<file path="config.mk">
export PLATFORM = asap7
export DESIGN_NAME = sram_burst_ctrl_flat
export DESIGN_NICKNAME = d
export VERILOG_FILES = /design/src/rtl/sram_burst_pkg.sv /design/src/rtl/sram_burst_ctrl_if.sv /design/src/rtl/sync_edge.sv /design/src/rtl/sram_burst_ctrl.sv /design/src/flat_wrapper.sv
export SDC_FILE = /design/constraint.sdc
export NUM_CORES = 1
export LEC_CHECK = 0
export BUFFER_PORTS_ARGS = -buffer_cell BUFx2_ASAP7_75t_R
export CAP_MARGIN = 10
export CORE_AREA = 1 1 11.5 11.7
export CORNER = TC
export CTS_CLUSTER_SIZE = 40
export DETAILED_ROUTE_END_ITERATION = 10
export DIE_AREA = 0 0 12.5 12.7
export PLACE_DENSITY = 0.8
export SLEW_MARGIN = 20
export SYNTH_ARGS = -nofsm -noshare
export SYNTH_HDL_FRONTEND = slang
export SYNTH_HIERARCHICAL = 1
export SYNTH_MINIMUM_KEEP_SIZE = 0
export SYNTH_SLANG_ARGS = --single-unit
</file>
<file path="constraint.sdc">
# times in ps, capacitances in fF
create_clock -name clk -period 270 [get_ports clk]
set_clock_uncertainty 15 [all_clocks]
set_input_delay 81 -clock clk [delete_from_list [all_inputs] [get_ports clk]]
set_output_delay 81 -clock clk [all_outputs]
set_load 1 [all_outputs]
</file>
<file path="src/rtl/sram_burst_pkg.sv">
// rtl/sram_burst_pkg.sv - command encodings and FSM state type for the SRAM burst controller
package sram_burst_pkg;

  localparam logic [1:0] CMD_LOAD_LO = 2'd0;
  localparam logic [1:0] CMD_LOAD_HI = 2'd1;
  localparam logic [1:0] CMD_WRITE   = 2'd2;
  localparam logic [1:0] CMD_READ    = 2'd3;

  typedef enum logic [1:0] {
    IDLE     = 2'd0,
    WR       = 2'd1,
    RD_ISSUE = 2'd2,
    RD_CAP   = 2'd3
  } state_t;

  // Lane-index width for a RAM word of wb bytes (1, 2 or 4).
  function automatic int lane_bits(input int wb);
    return (wb == 4) ? 2 : ((wb == 2) ? 1 : 0);
  endfunction

endpackage

</file>
<file path="src/rtl/sram_burst_ctrl_if.sv">
// rtl/sram_burst_ctrl_if.sv - single-port SRAM macro bus (controller = master, RAM = slave)
interface sram_burst_ctrl_if #(
  parameter int WORD_BYTES = 4,
  parameter int RAM_AW     = 9
);

  logic                    ram_csb0;
  logic                    ram_web0;
  logic [WORD_BYTES-1:0]   ram_wmask0;
  logic [RAM_AW-1:0]       ram_addr0;
  logic [8*WORD_BYTES-1:0] ram_din0;
  logic [8*WORD_BYTES-1:0] ram_dout0;

  modport master (
    output ram_csb0, ram_web0, ram_wmask0, ram_addr0, ram_din0,
    input  ram_dout0
  );

  modport slave (
    input  ram_csb0, ram_web0, ram_wmask0, ram_addr0, ram_din0,
    output ram_dout0
  );

endinterface

</file>
<file path="src/rtl/sync_edge.sv">
// rtl/sync_edge.sv - 2-flop synchronizer for the host strobe with rising-edge detect
module sync_edge (
  input  logic clk,
  input  logic rst_n,
  input  logic d,
  output logic rise
);

  logic meta_q;
  logic sync_q;
  logic prev_q;

  always_ff @(posedge clk) begin
    if (!rst_n) begin
      meta_q <= 1'b0;
      sync_q <= 1'b0;
      prev_q <= 1'b0;
    end else begin
      meta_q <= d;
      sync_q <= meta_q;
      prev_q <= sync_q;
    end
  end

  // One pulse per low-to-high transition, however long the strobe stays high.
  assign rise = sync_q & ~prev_q;

endmodule

</file>
<file path="src/rtl/sram_burst_ctrl.sv">
// rtl/sram_burst_ctrl.sv - byte-wide host port to a word-wide single-port SRAM with
// auto-incrementing address, single-byte write and read-capture.
module sram_burst_ctrl
  import sram_burst_pkg::*;
#(
  parameter int ADDR_W     = 11,
  parameter int WORD_BYTES = 4,
  parameter int RAM_AW     = 9
) (
  input  logic        clk,
  input  logic        rst_n,
  input  logic        ena,
  input  logic [7:0]  ui_in,
  input  logic [7:0]  uio_in,
  output logic [7:0]  uo_out,
  output logic [7:0]  uio_out,
  output logic [7:0]  uio_oe,
  output logic        ram_clk0,
  sram_burst_ctrl_if.master ram
);

  localparam int LB = lane_bits(WORD_BYTES);
  localparam int LW = (LB == 0) ? 1 : LB;
  localparam int DW = 8 * WORD_BYTES;

  if (WORD_BYTES != 1 && WORD_BYTES != 2 && WORD_BYTES != 4) begin : g_bad_word_bytes
    $error("sram_burst_ctrl: WORD_BYTES must be 1, 2 or 4");
  end
  if (ADDR_W - LB > RAM_AW) begin : g_bad_ram_aw
    $error("sram_burst_ctrl: RAM_AW too small for ADDR_W");
  end
  if (ADDR_W < 9 || ADDR_W > 16) begin : g_bad_addr_w
    $error("sram_burst_ctrl: ADDR_W must be 9..16");
  end

  logic              cmd_evt;
  logic [1:0]        cmd;
  logic              no_inc;
  state_t            state;
  logic [ADDR_W-1:0] addr;
  logic [LW-1:0]     lane_cur;
  logic [LW-1:0]     lane_q;
  logic              no_inc_q;
  logic [7:0]        rd_data;
  logic              rd_valid;
  logic              overrun;
  logic              ready_q;
  logic              csb_q;
  logic              web_q;
  logic [WORD_BYTES-1:0] wmask_q;
  logic [RAM_AW-1:0] addr_q;
  logic [DW-1:0]     din_q;
  logic [RAM_AW-1:0] word_cur;
  logic [WORD_BYTES-1:0] mask_cur;
  logic [DW-1:0]     din_cur;
  logic [7:0]        rd_byte;
  logic              unused_inputs;

  sync_edge u_sync_edge (
    .clk   (clk),
    .rst_n (rst_n),
    .d     (uio_in[2]),
    .rise  (cmd_evt)
  );

  assign cmd    = uio_in[1:0];
  assign no_inc = uio_in[3];
  assign unused_inputs = &{1'b0, ena, uio_in[7:4]};

  if (LB == 0) begin : g_lane_none
    assign lane_cur = '0;
  end else begin : g_lane
    assign lane_cur = addr[LB-1:0];
  end

  assign word_cur = RAM_AW'(addr >> LB);
  assign mask_cur = WORD_BYTES'(1) << lane_cur;
  assign din_cur  = DW'(ui_in) << (8 * lane_cur);
  assign rd_byte  = ram.ram_dout0[8*lane_q +: 8];

  always_ff @(posedge clk) begin
    if (!rst_n) begin
      state    <= IDLE;
      addr     <= '0;
      lane_q   <= '0;
      no_inc_q <= 1'b0;
      rd_data  <= '0;
      rd_valid <= 1'b0;
      overrun  <= 1'b0;
      ready_q  <= 1'b1;
      csb_q    <= 1'b1;
      web_q    <= 1'b1;
      wmask_q  <= '0;
      addr_q   <= '0;
      din_q    <= '0;
    end else begin
      csb_q   <= 1'b1;
      web_q   <= 1'b1;
      wmask_q <= '0;
      din_q   <= '0;
      if (cmd_evt && state != IDLE) begin
        overrun <= 1'b1;
      end
      unique case (state)
        IDLE: begin
          if (cmd_evt) begin
            rd_valid <= 1'b0;
            no_inc_q <= no_inc;
            lane_q   <= lane_cur;
            case (cmd)
              CMD_LOAD_LO: begin
                addr[7:0] <= ui_in;
                overrun   <= 1'b0;
              end
              CMD_LOAD_HI: addr <= ADDR_W'({ui_in, addr[7:0]});
              CMD_WRITE: begin
                state   <= WR;
                ready_q <= 1'b0;
                csb_q   <= 1'b0;
                web_q   <= 1'b0;
                wmask_q <= mask_cur;
                din_q   <= din_cur;
                addr_q  <= word_cur;
              end
              default: begin
                state   <= RD_ISSUE;
                ready_q <= 1'b0;
                csb_q   <= 1'b0;
                addr_q  <= word_cur;
              end
            endcase
          end
        end
        WR: begin
          state   <= IDLE;
          ready_q <= 1'b1;
          if (!no_inc_q) addr <= addr + ADDR_W'(1);
        end
        RD_ISSUE: begin
          state <= RD_CAP;
          if (!no_inc_q) addr <= addr + ADDR_W'(1);
        end
        RD_CAP: begin
          state    <= IDLE;
          ready_q  <= 1'b1;
          rd_data  <= rd_byte;
          rd_valid <= 1'b1;
        end
        default: state <= IDLE;
      endcase
    end
  end

  // Reset gates the strobes combinationally so an access caught by reset never
  // reaches the RAM at the reset edge itself.
  assign ram.ram_csb0   = csb_q | ~rst_n;
  assign ram.ram_web0   = web_q | ~rst_n;
  assign ram.ram_wmask0 = rst_n ? wmask_q : '0;
  assign ram.ram_addr0  = addr_q;
  assign ram.ram_din0   = din_q;

  assign ram_clk0 = clk;
  assign uo_out   = rd_data;
  assign uio_out  = {ready_q, rd_valid, overrun, 5'b0};
  assign uio_oe   = 8'hE0;

endmodule

</file>
<file path="src/flat_wrapper.sv">
// flat-port wrapper written by rule: the top's interface ports become plain ports
module sram_burst_ctrl_flat import sram_burst_pkg::*;
#(
  parameter int ADDR_W     = 11,
  parameter int WORD_BYTES = 4,
  parameter int RAM_AW     = 9
)
  (clk, rst_n, ena, ui_in, uio_in, uo_out, uio_out, uio_oe, ram_clk0, ram_ram_csb0, ram_ram_web0, ram_ram_wmask0, ram_ram_addr0, ram_ram_din0, ram_ram_dout0);
  sram_burst_ctrl_if #(.WORD_BYTES(WORD_BYTES), .RAM_AW(RAM_AW)) ram_i ();
  input  logic clk;
  input  logic rst_n;
  input  logic ena;
  input  logic [7:0] ui_in;
  input  logic [7:0] uio_in;
  output logic [7:0] uo_out;
  output logic [7:0] uio_out;
  output logic [7:0] uio_oe;
  output logic ram_clk0;
  output wire logic [$bits(ram_i.ram_csb0)-1:0] ram_ram_csb0;
  output wire logic [$bits(ram_i.ram_web0)-1:0] ram_ram_web0;
  output wire logic [$bits(ram_i.ram_wmask0)-1:0] ram_ram_wmask0;
  output wire logic [$bits(ram_i.ram_addr0)-1:0] ram_ram_addr0;
  output wire logic [$bits(ram_i.ram_din0)-1:0] ram_ram_din0;
  input wire logic [$bits(ram_i.ram_dout0)-1:0] ram_ram_dout0;
  assign ram_ram_csb0 = ram_i.ram_csb0;
  assign ram_ram_web0 = ram_i.ram_web0;
  assign ram_ram_wmask0 = ram_i.ram_wmask0;
  assign ram_ram_addr0 = ram_i.ram_addr0;
  assign ram_ram_din0 = ram_i.ram_din0;
  assign ram_i.ram_dout0 = ram_ram_dout0;
  sram_burst_ctrl #(.ADDR_W(ADDR_W), .WORD_BYTES(WORD_BYTES), .RAM_AW(RAM_AW)) u_core (.clk(clk), .rst_n(rst_n), .ena(ena), .ui_in(ui_in), .uio_in(uio_in), .uo_out(uo_out), .uio_out(uio_out), .uio_oe(uio_oe), .ram_clk0(ram_clk0), .ram(ram_i));
endmodule
</file>
* After elaboration in Yosys (flattened, before gate mapping)
Index checks and enable logic that the tools add are counted. W data, S select, Z words.
Storage, ports and cells: bits in registers 77, input bits 51, output and inout bits 72, logic and storage cells 76
Cells by class: add/sub/neg operators 1, equality and inequality tests 10, shifts and indexed selects 3, multiplexer cells 20, bitwise operators 6, reduce and logical (&&, ||, !) cells 19
Operator list (count):
- $shiftx A32 B6 Y8 | 1
- $shl A8 B5 Y32 | 1
- $mux W11 | 2
- $pmux W11 S2 | 1
- $reduce_and A4 Y1 | 3
- $add A11 B1 Y11 const B | 1
- $mux W1 | 9
- $reduce_and A3 Y1 | 3
- $mux W8 | 1
- $ne A2 B2 Y1 const B | 4
- $reduce_bool A2 Y1 | 4
- $eq A2 B2 Y1 const B | 3
- $pmux W2 S3 | 1
- $reduce_and A2 Y1 | 3
- $reduce_or A2 Y1 | 3
- $eq A2 B1 Y1 const B | 2
- $logic_not A2 Y1 | 2
- $mux W4 | 1
- $pmux W1 S2 | 2
- $pmux W2 S2 | 1
- $shl A1 B2 Y4 const A | 1
- $mux W3 | 1
- $not A1 Y1 | 3
- $mux W2 | 1
- other kinds (4) | 5

* Longest topological paths before layout
Gate-level depths: netlist of the first run.
word-level depth 7, gate-level depth with buffers 7, mapped depth without buffers 7

* By module
Netlist of the first run, hierarchy kept.
By module, submodules not included:
- sram_burst_ctrl | instances 1, cells an instance 413, area each 49.018 µm², sequential area each 21.578 µm²
- sync_edge | instances 1, cells an instance 9, area each 1.560 µm², sequential area each 0.875 µm²

==> results of run 1 <==
==> state kept, by name, summed over array words and instances (netlist names), 2 cells and up <==
signal                count
u_core/lane_q             2
u_core/uo_out             8
u_core/state              2
u_core/addr              11
u_core/ram.ram_din0      32
u_core/wmask_q            4
u_core/ram.ram_addr0      9
==> layer usage <==
metal	wire, um	up-vias
M4	97	87
M7	0	-
M1	-	1540
M2	334	1845
M6	0	0
M5	65	0
M3	480	213
==> power breakdown <==
group,switching [W],total [W],internal (W)
logic,0.0000363,0.0000789,0.0000426
registers,0.00000363,0.000346,0.000342
clock network,0.000129,0.000312,0.000183
total,0.000169,0.000737,0.000567
==> per-stage QoR <==
step / total power, W / instances / area, sq um / setup WS [ps]
final: 0.000737 / 626 / 63.7 / -9.46
after global routing: 0.000756 / 626 / 63.7 / -13.5
after CTS: 0.000739 / 624 / 63.5 / -11.1
after floorplan: 0.000422 / 433 / 51.1 / -12.5
after global placement: 0.000444 / 606 / 60.8 / -25.5
after detailed placement: 0.000445 / 606 / 60.8 / -31.3
==> worst max path at each step <==
stage / from / to / cells past startpoint
floorplan: u_core/addr[2]$_SDFFE_PN0P_ / u_core/addr[10]$_SDFFE_PN0P_ / 6
global placement: uio_in[0] / u_core/ram.ram_din0[15]$_SDFF_PP0_ / 6
detailed placement: uio_in[0] / u_core/ram.ram_din0[9]$_SDFF_PP0_ / 6
CTS: clk / ram_clk0 / 3
global route: u_core/addr[2]$_SDFFE_PN0P_ / u_core/addr[10]$_SDFFE_PN0P_ / 5
finish: clk / ram_clk0 / 3
==> layout make-up <==
class,count,area share (%)
well taps,78,3.57
multi-input cells,216,33.3
clock buffers,17,3.96
flip-flops and latches,77,35.2
clock inverters,2,0.297
inverters,86,5.95
repair buffers,137,16.8
tie cells,13,0.892
==> worst max-delay path, delay by kind of cell <==
kind,cells,cell delay (ps)
buffers and inverters,3,47
==> cell families after synthesis <==
family | Yosys count | share of synthesized area [%]
AND/OR/NAND/NOR | 127 | 22.7
buffers and inverters | 127 | 13.5
AO/OA/AOI/OAI | 88 | 18.9
flip-flops | 77 | 44.4
other | 2 | 0.173
XOR/XNOR | 1 | 0.346
==> layout by cell type, fill, tap and decap left out, drive strengths merged <==
cell type,netlist,layout
OR5,2,2
BUF,41,154
OAI21,4,4
AO32,4,4
OR2,5,5
AOI21,8,8
AOI221,1,1
OA21,15,15
DFFHQN,77,77
NOR2,9,9
XNOR2,1,1
TIELO,1,10
OA211,34,34
TIEHI,1,3
NAND2,40,40
INV,86,88
AND4,2,2
OR4,2,2
AND2,43,43
AO221,1,1
AND3,20,20
OR3,4,4
AO21,21,21
==> repair_timing <==
item                       CTS  global route
setup buffers                3             2
cloned                       0             0
setup endpoints to repair   24            13
pin swaps                    1             2
gates resized for setup     11             3
hold buffers                 0             0
==> out/results.ini, run 1 <==
[detailed_routing]
drt_iter0_drc=89
drtPass1Iterations=4
vias_per_cell=5.89
ant_nets=0
wirelength_um=978
drc=0
avgRoutedWirePerCell_um=1.56
vias=3685

[clock_network]
root_buffer=BUFx2
clkTransAtPathRegs_ps=38
htree_levels=3
cts_buffers=9
clockBufferDepth=2
cts_tree=done
insertion_delay_ps=64

[worst_setup_path]
arrival_ps=183
r2r_setup_slack_ps=-6
crit_path_end_kind=output pin
crit_path_max_fanout=7
rr_worst_depth=5
path_class=clk2out
cpMostUsedCell=BUFx6f
r2r_end=u_core/addr[10]$_SDFFE_PN0P_
worstPathCellList=BUFx12f, BUFx6f, BUFx6f
cp-start-kind=clock port
rr_startpoint=u_core/addr[2]$_SDFFE_PN0P_
critical-path-max-stage-delay_ps=17
required_ps=174
cpMaxStageDelayCell=BUFx6f

[global_routing]
overflow=0
grt_use_m3_pct=15.4
use_m4_pct=3.28
grt_pass1_wl_um=1580
grt_start_max_net_pins=26
grt_use_total_pct=7.77
first_global_vias=3647
busiest_layer=M2
grt_use_m2_pct=15.4

[die]
design.core.area_sq_um=110
die_y_um=12.7
die_x_um=12.5
rows=39
dieArea_sq_um=159
io_pins=123
start_util_pct=46.1

[run]
maxCapViolations=0

[sta]
rsz0062_at_grt=yes
post-route-worst-setup-slack_ps=-9.46
timing.hold.ws_ps=16.9
finalHoldViolCount=0
setup_viol=3
slew_viol_final=0
worstMarginPinSlew_ps=68.8
fin_setup_tns_ps=-20.7
slew_headroom_pct=78.5

[worst_hold_path]
holdPathEnd=u_core/ram.ram_din0[27]$_SDFF_PN0_
worstHoldStart=ui_in[3]
hp-class=in2reg
holdPathStages=2

[synthesis]
yosysSeqAreaShare_pct=44.4
async_flop_share_pct=0
synthesis.area_sq_um=50.6
syn_inst=422
yosysWarnings=34
ys_seq_elements=77
synth_commonest_cells=INVx1 (85), DFFHQNx1 (77), NAND2x1 (40)
syn_avg_cell_area_sq_um=0.120
yosysMostFrequentCell=INVx1
ys.flop_type=DFFHQNx1
synthDistinctLibCells=27
synth.area.top_cells=DFFHQNx1 (44%), OA211x2 (7.8%), INVx1 (7.4%), NAND2x1 (6.9%), AND2x2 (6.7%)
synth_top_area_share_pct=44.4
synth_area_leader_cell=DFFHQNx1

[cells_and_area]
multiInputGateArea_sq_um=21.3
area_growth_pct=26.0
fill_cells=584
final_nets=595
antenna_cells=0
seq_area_sq_um=22.5
drive_above_1_share_pct=47.4
utilization_pct=58.1

[placed_design]
hpwl_um=781
portBuffers=104
gp_congestion=0.565

[power]
power.leakage_nw=64.5
powerDensity_nw_per_um2=11600
irDropWorstVdd_mv=5.53

[status]
violations=setup timing
outcome=finished, violations left

Power figures use the tool's default switching activity.
==> run 2: changes to the inputs <==
- BUFFER_PORTS_ARGS: -buffer_cell BUFx2_ASAP7_75t_R -> -buffer_cell BUFx3_ASAP7_75t_R
==> out/results.ini, run 2 (synthesis gave the netlist of run 1 again) <==
[status]
outcome=finished, violations left
violations=setup timing

[power]
irDropWorstVdd_mv=5.14
power.leakage_nw=68.6
power_w=0.000686
powerDensity_nw_per_um2=10500

[die]
die_y_um=12.7
start_util_pct=46.1
io_pins=123
design.core.area_sq_um=110
dieArea_sq_um=159
die_x_um=12.5
rows=39

[cells_and_area]
largest_reg_flops=32
final_nets=593
area_growth_pct=28.5
drive_above_1_share_pct=47.3
final_cell_mix=BUFx3 (134), INVx1 (84), DFFHQNx1 (77), NAND2x1 (40), AND2x2 (38)
layout_commonest_cell=BUFx3
antenna_cells=0

[clock_network]
clkTransAtPathRegs_ps=43
clockBufferDepth=2
hold_buffers=0
cts_tree=done
insertion_delay_ps=66
cts_buffers=9
htree_levels=3
root_buffer=BUFx2

[global_routing]
grt_use_total_pct=7.73
grt_pass1_wl_um=1580
grt_start_max_net_pins=26
first_global_vias=3585
overflow=0

[sta]
finalHoldViolCount=0
setup_viol=2
post-route-worst-setup-slack_ps=-9.19
worstMarginPinSlew_ps=72.3
rsz0062_at_grt=yes
slew_viol_final=0
slew_headroom_pct=77.4
timing.hold.ws_ps=10.1

[worst_hold_path]
holdPathStages=2
hp-class=in2reg

[run]
maxCapViolations=0

[worst_setup_path]
path_class=clk2out
r2r_setup_slack_ps=-2
crit_path_end_kind=output pin
required_ps=174
crit_path_max_fanout=7
cp-start-kind=clock port
arrival_ps=183
rr_worst_depth=5

[placed_design]
portBuffers=104
gp_congestion=0.575
place_ws_ps=-27.0
hpwl_um=778

[detailed_routing]
m3_length_um=470
drc=0
drtPass1Iterations=3
wl_m4_um=91
avgRoutedWirePerCell_um=1.54
ant_nets=0
vias=3746
wirelength_um=964
vias_per_cell=5.99
drt-m2-wl_um=331
drt_iter0_drc=78

[run 2: per-stage QoR]
stage                     setup TNS (ps)  utilization (%)  area (sq um)  std cells
after floorplan                    -32.5                -          51.1        433
after global placement              -593             56.5          62.0        603
after detailed placement            -686             56.5          62.0        603
after CTS                          -11.5             59.0          64.7        624
after global routing               -18.3             59.2          65.0        625
final                              -10.9             59.2          65.0        625
[run 2: final cells by class]
class                   count  area, sq um
repair buffers            135         12.0
multi-input cells         216         21.3
flip-flops and latches     77         22.5
well taps                  78         2.27
clock buffers              14         1.53
tie cells                  13        0.569
inverters                  86         3.79
clock inverters             6         1.05
fillers                   558         44.7
[run 2: timing repair]
action | in CTS | in global routing
resized for setup | 9 | 7
endpoints found under the setup margin | 29 | 10
gates cloned | 0 | 0
pin swaps | 4 | 6
setup buffers | 5 | 1
[run 2: worst paths after layout]
kind	from	end
worst min-delay path	ui_in[3]	u_core/ram.ram_din0[27]$_SDFF_PN0_
worst max register to register	u_core/addr[2]$_SDFFE_PN0P_	u_core/addr[10]$_SDFFE_PN0P_
worst min register to register	u_core/u_sync_edge/meta_q$_SDFF_PN0_	u_core/u_sync_edge/sync_q$_SDFF_PN0_
worst max-delay path	clk	ram_clk0
[run 2: power by group]
part           switching [W]  leakage, nW  internal [W]
logic              0.0000363         49.0     0.0000472
registers         0.00000366         16.9      0.000342
clock network       0.000143         2.69      0.000113
total               0.000183         68.6      0.000503
[run 2: metal layers]
layer / global-route usage [%] / share of wire [%] / up-vias
M3: 15.3 / 49 / 254
M5: 4.51 / 7.4 / 0
M2: 15.6 / 34 / 1866
M4: 2.54 / 9.4 / 89
M6: 0 / 0 / 0
M7: 0 / 0 / -
M1: - / - / 1537
[run 2: critical path: stages]
cell     delay [ps]
BUFx12f          15
BUFx6f           17
BUFx6f           15
